`config.mk`:
```
export PLATFORM = asap7
export DESIGN_NAME = boreal_adc_frame_capture
export DESIGN_NICKNAME = d
export VERILOG_FILES = /design/src/rtl/boreal_adc_frame_capture_pkg.sv /design/src/rtl/boreal_adc_frame_capture_sync2.sv /design/src/rtl/boreal_adc_frame_capture.sv
export SDC_FILE = /design/constraint.sdc
export NUM_CORES = 1
export LEC_CHECK = 0
export ABC_AREA = 1
export BUFFER_PORTS_ARGS = -buffer_cell BUFx2_ASAP7_75t_R
export CAP_MARGIN = 15
export CORE_ASPECT_RATIO = 1.5
export CORE_MARGIN = 1
export CORE_UTILIZATION = 54
export CORNER = BC
export CTS_CLUSTER_DIAMETER = 50
export DETAILED_ROUTE_END_ITERATION = 10
export PLACE_DENSITY = 0.79
export SYNTH_ARGS = -nofsm -noshare
export SYNTH_HDL_FRONTEND = slang
export SYNTH_SLANG_ARGS = --single-unit
```
`constraint.sdc`:
```
# times in ps, capacitances in fF
create_clock -name clk -period 214 [get_ports clk]
set_input_delay 32.1 -clock clk [delete_from_list [all_inputs] [get_ports clk]]
set_output_delay 32.1 -clock clk [all_outputs]
set_load 0.5 [all_outputs]
```
`src/rtl/boreal_adc_frame_capture_pkg.sv`:
```
// Shared constants and FSM state type for the biopotential ADC frame-capture front end.
package boreal_adc_pkg;

    localparam int N_CH        = 8;
    localparam int SAMPLE_W    = 24;
    localparam int STATUS_W    = 24;
    localparam int FRAME_BITS  = 216;
    localparam logic [3:0] SYNC_NIBBLE = 4'hC;
    localparam int PUB_CYCLES  = 16;

    typedef enum logic [2:0] {
        IDLE     = 3'd0,
        CS_SETUP = 3'd1,
        SHIFT    = 3'd2,
        CS_HOLD  = 3'd3,
        CHECK    = 3'd4,
        PUBLISH  = 3'd5
    } adc_state_t;

endpackage

```
`src/rtl/boreal_adc_frame_capture_sync2.sv`:
```
// Generic two-flop synchronizer; resets to 1 so an idle-high strobe never looks like a fall.
module boreal_sync2 (
    input  logic clk,
    input  logic rst_n,
    input  logic d,
    output logic q
);

    logic meta_q;
    logic sync_q;

    always_ff @(posedge clk or negedge rst_n) begin
        if (!rst_n) begin
            meta_q <= 1'b1;
            sync_q <= 1'b1;
        end else begin
            meta_q <= d;
            sync_q <= meta_q;
        end
    end

    assign q = sync_q;

endmodule

```
`src/rtl/boreal_adc_frame_capture.sv`:
```
// SPI frame capture for the 8-channel ADC: shifts in status + samples, checks sync, publishes per channel.
//
// state    | meaning
// IDLE     | waiting for a data-ready fall with en set
// CS_SETUP | chip select low, CLK_DIV cycles before first SCLK edge
// SHIFT    | 216 SCLK periods, MSB first, sample on SCLK fall
// CS_HOLD  | SCLK parked low, CLK_DIV cycles before releasing chip select
// CHECK    | sync nibble test, load raw8/status on a good frame
// PUBLISH  | 16 cycles of per-channel strobes on even slots
module boreal_adc_frame_capture
    import boreal_adc_pkg::*;
#(
    parameter int CLK_DIV  = 4,
    parameter int N_CH     = 8,
    parameter int SAMPLE_W = 24,
    parameter int STATUS_W = 24
) (
    input  logic                       clk,
    input  logic                       rst_n,
    input  logic                       en,
    input  logic                       drdy_n,
    input  logic                       adc_dout,
    output logic                       adc_cs_n,
    output logic                       adc_sclk,
    output logic [N_CH*SAMPLE_W-1:0]   raw8,
    output logic                       adc_valid,
    output logic [2:0]                 ch,
    output logic [STATUS_W-1:0]        status,
    output logic                       busy,
    output logic                       frame_err,
    output logic                       overrun,
    output logic [15:0]                frame_cnt
);

    localparam int         FRAME_W  = STATUS_W + N_CH * SAMPLE_W;
    localparam logic [7:0] DIV_LOAD = 8'(CLK_DIV - 1);
    localparam logic [7:0] BIT_LOAD = 8'(FRAME_W - 1);
    localparam logic [3:0] PUB_LAST = 4'(PUB_CYCLES - 1);

    adc_state_t                  state_q, state_d;
    logic [7:0]                  div_q, div_d;
    logic [7:0]                  bit_q, bit_d;
    logic [3:0]                  pub_k_q, pub_k_d;
    logic [FRAME_W-1:0]          sr_q, sr_d;
    logic                        cs_n_q, cs_n_d;
    logic                        sclk_q, sclk_d;
    logic [N_CH*SAMPLE_W-1:0]    raw8_q, raw8_d;
    logic [STATUS_W-1:0]         status_q, status_d;
    logic                        valid_q, valid_d;
    logic [2:0]                  ch_q, ch_d;
    logic                        busy_q, busy_d;
    logic                        frame_err_q, frame_err_d;
    logic                        overrun_q, overrun_d;
    logic [15:0]                 frame_cnt_q, frame_cnt_d;
    logic                        drdy_prev_q, drdy_prev_d;
    logic                        drdy_sync;
    logic                        drdy_fall;

    boreal_sync2 u_drdy_sync (
        .clk   (clk),
        .rst_n (rst_n),
        .d     (drdy_n),
        .q     (drdy_sync)
    );

    assign drdy_prev_d = drdy_sync;
    assign drdy_fall   = drdy_prev_q & ~drdy_sync;

    always_ff @(posedge clk or negedge rst_n) begin
        if (!rst_n) begin
            state_q     <= IDLE;
            div_q       <= '0;
            bit_q       <= '0;
            pub_k_q     <= '0;
            sr_q        <= '0;
            cs_n_q      <= 1'b1;
            sclk_q      <= 1'b0;
            raw8_q      <= '0;
            status_q    <= '0;
            valid_q     <= 1'b0;
            ch_q        <= '0;
            busy_q      <= 1'b0;
            frame_err_q <= 1'b0;
            overrun_q   <= 1'b0;
            frame_cnt_q <= '0;
            drdy_prev_q <= 1'b1;
        end else begin
            state_q     <= state_d;
            div_q       <= div_d;
            bit_q       <= bit_d;
            pub_k_q     <= pub_k_d;
            sr_q        <= sr_d;
            cs_n_q      <= cs_n_d;
            sclk_q      <= sclk_d;
            raw8_q      <= raw8_d;
            status_q    <= status_d;
            valid_q     <= valid_d;
            ch_q        <= ch_d;
            busy_q      <= busy_d;
            frame_err_q <= frame_err_d;
            overrun_q   <= overrun_d;
            frame_cnt_q <= frame_cnt_d;
            drdy_prev_q <= drdy_prev_d;
        end
    end

    always_comb begin
        state_d     = state_q;
        div_d       = div_q;
        bit_d       = bit_q;
        pub_k_d     = pub_k_q;
        sr_d        = sr_q;
        cs_n_d      = cs_n_q;
        sclk_d      = sclk_q;
        raw8_d      = raw8_q;
        status_d    = status_q;
        valid_d     = 1'b0;
        ch_d        = ch_q;
        frame_err_d = 1'b0;
        frame_cnt_d = frame_cnt_q;
        // A fall outside IDLE is dropped, never queued.
        overrun_d   = drdy_fall && (state_q != IDLE);

        case (state_q)
            IDLE: begin
                if (drdy_fall && en) begin
                    state_d = CS_SETUP;
                    cs_n_d  = 1'b0;
                    div_d   = DIV_LOAD;
                end
            end
            CS_SETUP: begin
                if (div_q == 8'd0) begin
                    state_d = SHIFT;
                    div_d   = DIV_LOAD;
                    bit_d   = BIT_LOAD;
                    sclk_d  = 1'b1;
                end else begin
                    div_d = div_q - 8'd1;
                end
            end
            SHIFT: begin
                if (div_q != 8'd0) begin
                    div_d = div_q - 8'd1;
                end else begin
                    div_d = DIV_LOAD;
                    if (sclk_q) begin
                        // Capture on the same cycle SCLK is driven low.
                        sclk_d = 1'b0;
                        sr_d   = {sr_q[FRAME_W-2:0], adc_dout};
                    end else if (bit_q == 8'd0) begin
                        state_d = CS_HOLD;
                    end else begin
                        bit_d  = bit_q - 8'd1;
                        sclk_d = 1'b1;
                    end
                end
            end
            CS_HOLD: begin
                if (div_q == 8'd0) begin
                    state_d = CHECK;
                    cs_n_d  = 1'b1;
                end else begin
                    div_d = div_q - 8'd1;
                end
            end
            CHECK: begin
                if (sr_q[FRAME_W-1 -: 4] == SYNC_NIBBLE) begin
                    status_d = sr_q[FRAME_W-1 -: STATUS_W];
                    for (int i = 0; i < N_CH; i++) begin
                        raw8_d[i*SAMPLE_W +: SAMPLE_W] =
                            sr_q[FRAME_W-STATUS_W-1-i*SAMPLE_W -: SAMPLE_W];
                    end
                    frame_cnt_d = frame_cnt_q + 16'd1;
                    pub_k_d     = 4'd0;
                    state_d     = PUBLISH;
                end else begin
                    frame_err_d = 1'b1;
                    state_d     = IDLE;
                end
            end
            PUBLISH: begin
                // Odd slots hold ch so the consumer's read-modify-write settles.
                valid_d = ~pub_k_q[0];
                ch_d    = pub_k_q[3:1];
                if (pub_k_q == PUB_LAST) begin
                    state_d = IDLE;
                end else begin
                    pub_k_d = pub_k_q + 4'd1;
                end
            end
            default: begin
                state_d = IDLE;
            end
        endcase

        busy_d = (state_d != IDLE);
    end

    assign adc_cs_n  = cs_n_q;
    assign adc_sclk  = sclk_q;
    assign raw8      = raw8_q;
    assign adc_valid = valid_q;
    assign ch        = ch_q;
    assign status    = status_q;
    assign busy      = busy_q;
    assign frame_err = frame_err_q;
    assign overrun   = overrun_q;
    assign frame_cnt = frame_cnt_q;

endmodule

```
==> reports/qor_table.md, run 1 <==
| Parameter | Value | Unit |
| --- | --- | --- |
| Starting DRT DRC Count | 510 | - |
| Drt wl/cell | 1.847 | um |
| Critical Path Max Stage Delay | 45 | ps |
| CTS tree | built | - |
| Placed wire-length estimate after detailed placement | 4025 | um |
| Endpoints failing setup | 0 | - |
| Data required, critical path | 269 | ps |
| Number of max-slew violations in the final report | 0 | - |
| Outcome | finished, final reports clean | - |
| Chip width | 21.50 | um |
| Slowest library cell on the worst path | DFFASRHQNx1 | - |
| Setup crit end kind | flop | - |
| Worst clock skew | 10.10 | ps |
| Yosys top cell area share | 0.5945 | - |
| Total power per unit cell area | 11,490 | nW/um2 |
| Sw Ratio | 0.3046 | - |
| Ordered cell list for the critical path | BUFx3, AND3x2, NAND2x2, NOR2x2, BUFx6f, BUFx12f, NOR2x1, AO21x1 | - |
| Number of routed nets with antenna violations | 0 | - |
| Power, Total | 4.256 | mW |
| Part of the total power dissipated in sequential elements | 0.433 | - |
| Leakage Power | 180.2 | nW |
| FF/Latch Area | 183.1 | um2 |
| Unrepaired setup endpoints after global routing | true | - |
| Wire length of the first global-routing pass | 9017 | um |
| Signal arrival time at the worst endpoint | 269 | ps |
| Synthesized area per cell | 0.1459 | um2 |
| Via count of the first global-routing pass | 18.23k | - |
| Clk sink count | 483 | - |
| Placed cells | 3,045 | - |
| Part of the power in the clock network | 0.527 | - |
| Top_reg_cell synth | DFFASRHQNx1 | - |
| Async S/R FF share, synth | 1.000 | - |
| Number of I/O pins | 246 | - |
| Routed vias/inst | 6.268 | - |
| Number of standard cells after synthesis | 2,111 | - |
| Root Buffer Master | BUFx8 | - |
| #FFs+latches synth | 483 | - |
| Post-synthesis cell type with the largest combined area | DFFASRHQNx1 | - |
| Post-route non-filler standard cell count | 3,119 | - |
| Via count of the routed design | 19.55k | - |
| Later-pin clock latency in the skew report | 75 | ps |
| Part of the cycle the worst path needs | 0.9994 | - |
| Filler cells | 2,794 | - |
| Count of buffers from port buffering | 245 | - |
| Final #Nets | 2,895 | - |
| Combinational share of power | 0.041 | - |
| Number of optimization iterations in the first detailed-route pass | 4 | - |
| Final hold viol count | 0 | - |
| Total clock buffers created by CTS | 23 | - |
| Leading cell type by number of instances after synthesis | INVx1 | - |
| Total net switching power | 1.296 | mW |
| Startpoint types | flop | - |
| Die height | 31.25 | um |
| Worst hold-check path type | in2reg | - |
| Inserted Diodes | 0 | - |
| Area Overhead vs Synth | 20.23 | % |
| Initial core utilization | 0.5433 | - |
| GRT Residual Overflow | 0 | - |
| Area of the multi-input gates | 94.48 | um2 |
| Proportion of layout cells with a drive suffix above 1 | 0.1574 | - |
| Floorplan row count | 108 | - |
| Total non-filler cell area in the finished layout | 370.3 | um2 |
| Synth area leaders | DFFASRHQNx1 (59%), NOR2x1 (13%), AO21x1 (13%), INVx1 (6.9%), BUFx2 (1.4%) | - |
| Maximum level of the CTS H-tree | 1 | - |
| Number of design rule violations left after detail routing | 0 | - |
| Maximum net fanout on the critical path | 31 | - |
| Pin slew with the least headroom to its limit | 189.0 | ps |
| Achievable clock frequency | 4676 | MHz |
| Internal power | 2.959 | mW |
| Gr usage total | 0.09890 | - |
| Standard cell area after detailed placement | 354.3 | um2 |
| Worst-path clk slew | 14 | ps |
| CTS Buffer Depth | 3 | - |
| Std-Cell Core Area | 566.9 | um2 |
| Shortest period the worst path allows | 213.9 | ps |
| Maximum ir drop on the vdd rail | 7.883 | mV |
| Sequential element share of the synthesized area | 0.5945 | - |
| Top cells by instance count after synthesis | INVx1 (484), DFFASRHQNx1 (483), NOR2x1 (458) | - |
| Maximum number of pins on one net before global-route repair | 53 | - |
| Synthesis Warnings | 1 | - |
| Max cap viols | 0 | - |
| Yosys cell types | 32 | - |
| Post-synthesis cell area | 308.0 | um2 |
| DIE AREA | 671.8 | um2 |
| Total wirelength of the detailed-routed design | 5760 | um |
| Worst slew margin | 0.4092 | - |
| Worst setup path category | reg2reg | - |
| Gp weighted congestion | 0.5576 | - |
## state kept, by name (all words and copies together), names as in the netlist
name                cells
sr_q                  216
raw8                  192
status                 24
frame_cnt              16
bit_q                   8
div_q                   8
pub_k_q                 4
ch                      3
state_q                 3
adc_cs_n                1
adc_sclk                1
adc_valid               1
busy                    1
drdy_prev_q             1
frame_err               1
overrun                 1
u_drdy_sync.meta_q      1
u_drdy_sync.q           1
## final timing paths
kind / startpoint / to / slack (ps) / cells past startpoint
max: state_q[0] / sr_q[57] / 0.1 / 8
min: drdy_n / u_drdy_sync.meta_q / 8 / 5
max reg2reg: state_q[0] / sr_q[57] / 0.1 / 8
min reg2reg: u_drdy_sync.meta_q / u_drdy_sync.q / 33 / 1
max in group asynchronous: rst_n / raw8[187] / 130 / 4
min in group asynchronous: rst_n / raw8[131] / 11 / 4
## per-stage QoR
stage	worst slack, ps	TNS (ps)	util	hold slack, ps
floorplan	0.2460	0	-	6.308
global placement	1.882	0	0.6249	32.33
detailed placement	-1.101	-3.245	0.6249	32.15
CTS	0.4532	0	0.6422	4.665
global route	-2.810	-40.61	0.6532	5.162
finish	0.1308	0	0.6532	8.447
## critical path, delay by kind of cell (launching register included)
kind            cells  cell delay (ps)
flops               1               45
compound gates      1               13
buf+inv             3               55
simple gates        4               62
## layout by cell type, fill, tap and decap left out, types with 11 or more instances in the layout
master         n
INVx1        483
DFFASRHQNx1  483
TIEHIx1      483
NOR2x1       457
AO21x1       451
BUFx2        256
BUFx3         56
NAND2x1       26
BUFx6f        25
BUFx16f       22
AOI21x1       21
OAI21x1       20
BUFx12f       20
BUFx4f        11
## cells by family after synthesis
logic type,share of synthesized area
AO/OA/AOI/OAI,0.1460
flip-flops,0.5945
XOR/XNOR,0.005208
other,0.0001420
buffers and inverters,0.09970
AND/OR/NAND/NOR,0.1544
## layout make-up
cell class,instances,area share
inverter,488,0.05800
tie,483,0.05705
timing repair buffer,371,0.09430
multi-input combinational,1040,0.2551
sequential,483,0.4945
tap,216,0.01701
clock inverter,8,0.001929
clock buffer,30,0.02209
## what timing repair did
action                                  in CTS  in global routing
gates cloned                                 0                 14
endpoints found under the setup margin      10                260
pin swaps                                    0                  3
hold buffers                                11                  0
endpoints found under the hold margin       54                  0
setup buffers                                0                 11
gates resized for setup                      2                 66
## layer usage
layer  GRT usage  up-vias  wire length, um
M7             0        -                0
M6             0        0                0
M5       0.01555        0              127
M4       0.02046      136              564
M3        0.2138     1159             3046
M2        0.2348    10890             2022
M1             -     7362                -
## power by group through the flow
stage	logic, mW	registers, mW	clock network [mW]
after floorplan	0.0792	1.89	0
after global placement	0.164	1.89	0
after detailed placement	0.165	1.89	0
after CTS	0.170	1.84	2.26
after global routing	0.189	1.84	2.35
final	0.174	1.84	2.24
Power figures use the tool's default switching activity.
==> run 2: changes to the inputs <==
Settings changed: CAP_MARGIN 15 to unset, CORE_UTILIZATION 54 to 45, PLACE_DENSITY 0.79 to 0.65.
Clock period 214 ps to 250 ps, I/O delays scaled along.
==> run 2 against run 1 <==
  * Final area down 1.9%
  * Combinational power down 18%
  * Hold slack better by 0.37 ps
  * Largest power group unchanged
  * Highest routed layer unchanged
  * Critical endpoint is now sr_q[47]
  * Critical path depth unchanged
==> reports/qor_table.md, run 2 (synthesis results as in run 1) <==
| Parameter | Value | Unit | Delta |
| --- | --- | --- | --- |
| Achievable clock frequency | 4072 | MHz | -13% |
| Worst slew margin | 0.3984 | - | -0.01083 |
| Part of the cycle the worst path needs | 0.9823 | - | -0.01711 |
| GRT Residual Overflow | 0 | - | unchanged |
| Unrepaired setup endpoints after global routing | false | - |  |
| Number of max-slew violations in the final report | 0 | - | unchanged |
| CTS Buffer Depth | 3 | - | unchanged |
| Total clock buffers created by CTS | 24 | - | +4.3% |
| FF/Latch Area | 183.1 | um2 | unchanged |
| Critical R2R Capture | sr_q[47] | - |  |
| Starting DRT DRC Count | 514 | - | +0.78% |
| Maximum net fanout on the critical path | 40 | - | +29% |
| Worst setup path category | reg2reg | - |  |
| Endpoints failing setup | 0 | - | unchanged |
| Outcome | finished, final reports clean | - |  |
| Standard cell area after detailed placement | 351.5 | um2 | -0.79% |
| Most frequent cells in the layout | INVx1 (484), DFFASRHQNx1 (483), TIEHIx1 (483) | - |  |
| Number of design rule violations left after detail routing | 0 | - | unchanged |
| Inserted Diodes | 0 | - | unchanged |
| Gp weighted congestion | 0.5530 | - | -0.82% |
| Worst hold-check path type | in2async | - |  |
| Maximum ir drop on the vdd rail | 8.530 | mV | +8.2% |
| Maximum number of pins on one net before global-route repair | 75 | - | +42% |
| Floorplan row count | 118 | - | +9.3% |
| Placed wire-length estimate after detailed placement | 3941 | um | -2.1% |
| Post-CTS Resized | 0 | - | -2 |
| Largest register by flop count | sr_q | - |  |
| Chip width | 23.36 | um | +8.7% |
| Startpoint of the worst-slack reg-to-reg timing path | state_q[1] | - |  |
| Worst Setup SP | state_q[1] | - |  |
| Std-Cell Core Area | 679.6 | um2 | +20% |
| Area of the multi-input gates | 94.13 | um2 | -0.37% |
| Shortest period the worst path allows | 245.6 | ps | +31.70 ps |
| Post-route setup TNS | 0 | ps | unchanged |
| Max FFs per register | 216 | - | unchanged |
| R2r worst-path depth | 8 | - | unchanged |
| Max cap viols | 0 | - | unchanged |
| Drt wl/cell | 1.778 | um | -3.7% |
| Wire length of the first global-routing pass | 8983 | um | -0.38% |
| Via count of the routed design | 18.95k | - | -3.1% |
| Initial core utilization | 0.4532 | - | -0.09010 |
| Final #Nets | 2,847 | - | -1.7% |
| Leakage Power | 167.7 | nW | -6.9% |
| Worst clock skew | 9.893 | ps | -0.2115 ps |
| Share of the core filled with cells | 0.5343 | - | -0.1189 |
| Filler cells | 3,601 | - | +29% |
| Power, Total | 3.845 | mW | -9.7% |
| Root Buffer Master | BUFx8 | - |  |
| Total power per unit cell area | 10,590 | nW/um2 | -7.9% |
| Startpoint types | flop | - |  |
| Last element of the critical path | sr_q[47] | - |  |
| Signal arrival time at the worst endpoint | 308 | ps | +39 ps |
| Routed vias/inst | 6.123 | - | -2.3% |
| Number of I/O pins | 246 | - | unchanged |
| Proportion of layout cells with a drive suffix above 1 | 0.1427 | - | -0.01472 |
| Count of buffers from port buffering | 245 | - | unchanged |
| Later-pin clock latency in the skew report | 75 | ps | about the same |
| Setup crit end kind | flop | - |  |
| Worst-path clk slew | 17 | ps | +3 ps |
| Die height | 34.04 | um | +8.9% |
| Final hold viol count | 0 | - | unchanged |
| Via count of the first global-routing pass | 18.06k | - | -0.96% |
| Number of optimization iterations in the first detailed-route pass | 3 | - | -1 |
| Total non-filler cell area in the finished layout | 363.1 | um2 | -1.9% |
| DIE AREA | 795.2 | um2 | +18% |
| Data required, critical path | 313 | ps | +43 ps |
| Total wirelength of the detailed-routed design | 5504 | um | -4.4% |
| Clk sink count | 483 | - | unchanged |
| CTS tree | built | - |  |
| Reg-to-reg slack, setup | 4 | ps | +4 ps |
| Pin slew with the least headroom to its limit | 192.5 | ps | +3.466 ps |
| Most common cell after layout, fill and taps aside | INVx1 | - |  |
| Gr usage total | 0.08322 | - | -0.01568 |
| Maximum level of the CTS H-tree | 1 | - | unchanged |
| Number of routed nets with antenna violations | 0 | - | unchanged |
| Area Overhead vs Synth | 17.90 | % |  |
[run 2: changes by cell type in the layout (fill, tap and decap cells not counted), sizes merged]
cell	previous run	this run
BUF	401	359
INV	496	493
CKINVDC	0	1
[run 2: how the worst min path moves through the flow]
stage / startpoint / endpoint / slack, ps / cells past startpoint
floorplan: rst_n / adc_cs_n / 12 / 0
global placement: u_drdy_sync.meta_q / u_drdy_sync.q / 32 / 1
detailed placement: u_drdy_sync.meta_q / u_drdy_sync.q / 31 / 1
CTS: rst_n / sr_q[108] / 4 / 4
global route: adc_dout / sr_q[0] / 6 / 5
finish: rst_n / raw8[80] / 9 / 4
[run 2: through the flow]
step | hold WS [ps] | std cells | worst slack, ps
floorplan | 11.71 | 2593 | 32.92
global placement | 32.20 | 3039 | 24.93
detailed placement | 31.49 | 3039 | 20.47
CTS | 3.590 | 3092 | 15.05
global route | 5.858 | 3095 | 0.3865
finish | 8.817 | 3095 | 4.429
[run 2: cell type report]
| class | count | area share |
|---|---|---|
| Clock inverter | 6 | 0.002128 |
| Timing Repair Buffer | 322 | 0.07099 |
| Multi-Input combinational cell | 1040 | 0.2592 |
| Sequential cell | 483 | 0.5043 |
| Tie cell | 483 | 0.05818 |
| Clock buffer | 37 | 0.02718 |
| Inverter | 488 | 0.05907 |
| Tap cell | 236 | 0.01895 |
[run 2: critical path, stage by stage, from the launching register on]
cell and delay, ps:
DFFASRHQNx1 52, INVx1 16, AND3x1 36, NAND2x1 15
NOR2x2 12, BUFx6f 17, BUFx6f 23, NOR2x1 15
AO21x1 18
[run 2: what timing repair did]
action                                  CTS  global route
setup buffers                             0             3
hold endpoints to repair                 44             0
endpoints found under the setup margin    0             8
hold buffers                             10             0
[run 2: metal layers]
layer,GRT usage,wire length [um]
M2,0.2036,2115
M3,0.1723,2760
M4,0.02065,517
M5,0.01261,111
M6,0,0
M7,0,0
[run 2: where the power goes]
group          switching (mW)  internal, mW
combinational           0.130        0.0121
clock                    1.00          1.13
sequential           0.000650          1.57
==> run 3: changes to the inputs <==
Settings changed: ABC_AREA 1 to unset.
==> run 3 against run 2 <==
  * Cell count fell by 7.2%
  * Via count fell by 2.0%
  * Clock skew fell by 0.73 ps
  * Critical path depth decreased by 2
  * Sequential cell count did not move
  * Final area about the same
  * Synthesized cell count decreased by 11%
  * First-iteration DRC count down 25%
  * Clock-buffer cell count fell by 2
  * Hold slack better by 0.082 ps
  * Sequential share of layout area about the same
  * Non-clock buffer count is 15 higher
  * Largest power group is now sequential cells
==> reports/qor_table.md, run 3 <==
| Parameter | Value | Unit | Delta |
| --- | --- | --- | --- |
| Part of the total power dissipated in sequential elements | 0.487 | - | +0.077 |
| Worst setup path category | reg2reg | - |  |
| Placed wire-length estimate after detailed placement | 4094 | um | +3.9% |
| Data required, critical path | 310 | ps | -3 ps |
| Part of the cycle the worst path needs | 0.9854 | - | +0.003089 |
| Final hold viol count | 0 | - | unchanged |
| Inserted Diodes | 0 | - | unchanged |
| DIE AREA | 798.2 | um2 | +0.38% |
| Number of max-slew violations in the final report | 0 | - | unchanged |
| Number of design rule violations left after detail routing | 0 | - | unchanged |
| Yosys top cell area share | 0.5921 | - | -0.002467 |
| Gr usage total | 0.08492 | - | +0.001698 |
| Top_reg_cell synth | DFFASRHQNx1 | - |  |
| Starting DRT DRC Count | 388 | - | -25% |
| Clk sink count | 483 | - | unchanged |
| Post-route non-filler standard cell count | 2,873 | - | -7.2% |
| Internal power | 3.845 | mW | +42% |
| Floorplan row count | 118 | - | unchanged |
| Placed cells | 2,818 | - | -7.3% |
| Unrepaired setup endpoints after global routing | false | - |  |
| Top cells by instance count after synthesis | DFFASRHQNx1 (483), INVx1 (267), NAND2x1 (229) | - |  |
| Total power per unit cell area | 15,880 | nW/um2 | +50% |
| Leading cell type by number of instances after synthesis | DFFASRHQNx1 | - |  |
| Drt wl/cell | 1.966 | um | +11% |
| Number of routed nets with antenna violations | 0 | - | unchanged |
| Worst clock skew | 9.162 | ps | -0.7310 ps |
| Endpoints failing setup | 0 | - | unchanged |
| Outcome | finished, final reports clean | - |  |
| Via count of the first global-routing pass | 17.33k | - | -4.0% |
| Wire length of the first global-routing pass | 9131 | um | +1.6% |
| Synth area leaders | DFFASRHQNx1 (59%), AOI21x1 (8.3%), OA21x2 (7.5%), NAND2x1 (6.5%), AND2x2 (6.3%) | - |  |
| Critical Path Max Stage Delay | 60 | ps | +8 ps |
| Slowest library cell on the worst path | DFFASRHQNx1 | - |  |
| Maximum ir drop on the vdd rail | 9.606 | mV | +13% |
| Pin slew with the least headroom to its limit | 175.5 | ps | -16.98 ps |
| Maximum level of the CTS H-tree | 1 | - | unchanged |
| Total net switching power | 1.920 | mW | +70% |
| Count of buffers from port buffering | 245 | - | unchanged |
| Number of I/O pins | 246 | - | unchanged |
| Largest register by flop count | sr_q | - |  |
| CTS tree | built | - |  |
| Root Buffer Master | BUFx8 | - |  |
| Later-pin clock latency in the skew report | 73 | ps | -2 ps |
| Maximum net fanout on the critical path | 44 | - | +10% |
| Proportion of layout cells with a drive suffix above 1 | 0.3235 | - | +0.1808 |
| Synthesized area per cell | 0.1646 | um2 | +13% |
| Total wirelength of the detailed-routed design | 5647 | um | +2.6% |
| Startpoint types | flop | - |  |
| Sw Ratio | 0.3330 | - | +0.03847 |
| Max FFs per register | 216 | - | unchanged |
| Area Overhead vs Synth | 17.36 | % |  |
| Async S/R FF share, synth | 1.000 | - | unchanged |
| Most frequent cells in the layout | DFFASRHQNx1 (483), TIEHIx1 (483), INVx1 (267) | - |  |
| Setup crit end kind | flop | - |  |
| Number of standard cells after synthesis | 1,879 | - | -11% |
| Maximum number of pins on one net before global-route repair | 47 | - | -37% |
| Achievable clock frequency | 4059 | MHz | -0.31% |
| Worst-path clk slew | 16 | ps | -2 ps |
| Combinational share of power | 0.151 | - | +0.114 |
| Worst slew margin | 0.4515 | - | +0.05306 |
| Signal arrival time at the worst endpoint | 306 | ps | -2 ps |
| Number of optimization iterations in the first detailed-route pass | 4 | - | +1 |
| Die height | 34.11 | um | +0.19% |
| Max cap viols | 0 | - | unchanged |
| Total clock buffers created by CTS | 24 | - | unchanged |
| Post-CTS Resized | 0 | - | unchanged |
| Worst hold-check path type | in2reg | - |  |
| Via count of the routed design | 18.58k | - | -2.0% |
| Final #Nets | 2,625 | - | -7.8% |
| Ordered cell list for the critical path | AND2x2, AND2x4, AND2x6, BUFx6f, NAND2x1, OA21x2 | - |  |
| Reg-to-reg slack, setup | 4 | ps | about the same |
| Yosys cell types | 32 | - | unchanged |
| GRT Residual Overflow | 0 | - | unchanged |
| CTS Buffer Depth | 3 | - | unchanged |
| Post-route setup TNS | 0 | ps | unchanged |
| Gp weighted congestion | 0.5643 | - | +2.0% |
| Routed vias/inst | 6.466 | - | +5.6% |
| Post-synthesis cell area | 309.3 | um2 | +0.42% |
| Chip width | 23.40 | um | +0.19% |
| Sequential element share of the synthesized area | 0.5921 | - | -0.002467 |
| Initial core utilization | 0.4551 | - | +0.001888 |
| Leakage Power | 188.4 | nW | +12% |
| Shortest period the worst path allows | 246.3 | ps | +0.7723 ps |
| #FFs+latches synth | 483 | - | unchanged |
| Post-synthesis cell type with the largest combined area | DFFASRHQNx1 | - |  |
| Part of the power in the clock network | 0.362 | - | -0.191 |
| Std-Cell Core Area | 679.6 | um2 | unchanged |
| Synthesis Warnings | 1 | - | unchanged |
==> run 3: changes by cell type after synthesis, moves of 25 or more <==
| cell | before | now |
|---|---|---|
| NOR2x1 | 458 | 8 |
| AND2x2 | 11 | 223 |
| OA21x2 | 3 | 226 |
| AO21x1 | 451 | 14 |
| BUFx2 | 59 | 34 |
| INVx1 | 484 | 267 |
| BUFx3 | 15 | 43 |
| AOI21x1 | 21 | 220 |
| NAND2x1 | 28 | 229 |
==> run 3: worst paths after layout <==
path,startpoint,end,depth (start not counted)
max in group asynchronous,rst_n,sr_q[1],5
hold reg to reg,u_drdy_sync.meta_q,u_drdy_sync.q,1
setup / recovery,state_q[0],raw8[6],6
hold / removal,drdy_n,u_drdy_sync.meta_q,5
min in group asynchronous,rst_n,pub_k_q[3],4
setup reg to reg,state_q[0],raw8[6],6
==> run 3: layer usage <==
layer  routed length [um]  global-route usage  vias to the layer above
M1                      -                   -                     6864
M6                      0                   0                        0
M2                   2153              0.2042                    10620
M5                    166             0.01692                        0
M3                   2888              0.1788                      934
M7                      0                   0                        -
M4                    439             0.01625                      156
==> run 3: critical path: cells and delay by family, from the launching register on <==
family | cells | cell delay, ps
compound gates | 1 | 18
flops | 1 | 60
buf+inv | 1 | 23
simple gates | 4 | 95
==> run 3: cell families (layout without fill, tap and decap cells) <==
kind of cell | count (synthesis) | in the layout | synth area share
other | 1 | 483 | 0.0001414
AOI/OAI and AO/OA | 477 | 477 | 0.1682
xor gates and xnor gates | 16 | 16 | 0.008298
and+or+nand+nor | 530 | 530 | 0.1526
buffers and inverters | 372 | 648 | 0.07878
DFF | 483 | 483 | 0.5921
==> run 3: repair_timing <==
action | CTS | global route
hold endpoints to repair | 54 | 0
hold buffers | 12 | 0
setup buffers | 0 | 0
==> run 3: power groups by stage <==
stage,registers (mW),logic (mW),clock network (mW)
5_1_grt,2.84,0.919,2.19
4_1_cts,2.82,0.870,2.12
6_report,2.81,0.870,2.09
2_1_floorplan,2.78,0.737,0
3_5_place_dp,2.86,0.862,0
3_3_place_gp,2.86,0.847,0
==> run 3: layout make-up <==
| type | instances | area, um2 |
|---|---|---|
| flip-flops and latches | 483 | 183.1 |
| clock inverters | 8 | 0.6853 |
| inverters | 268 | 11.77 |
| fillers | 3433 | 316.6 |
| clock buffers | 35 | 9.477 |
| well taps | 236 | 6.882 |
| multi-input cells | 1023 | 101.9 |
| tie cells | 483 | 21.13 |
| repair buffers | 337 | 27.99 |
==> run 3: through the flow <==
stage	instance area (um2)	worst slack [ps]	power (mW)	hold WS, ps	util
6_report	363.0	3.657	5.765	8.899	0.5341
5_1_grt	363.0	1.695	5.949	4.953	0.5341
4_1_cts	363.0	10.55	5.803	2.194	0.5341
3_5_place_dp	351.9	19.69	3.727	31.13	0.5179
3_3_place_gp	351.9	23.58	3.704	31.03	0.5179
2_1_floorplan	330.3	46.77	3.514	11.71	-
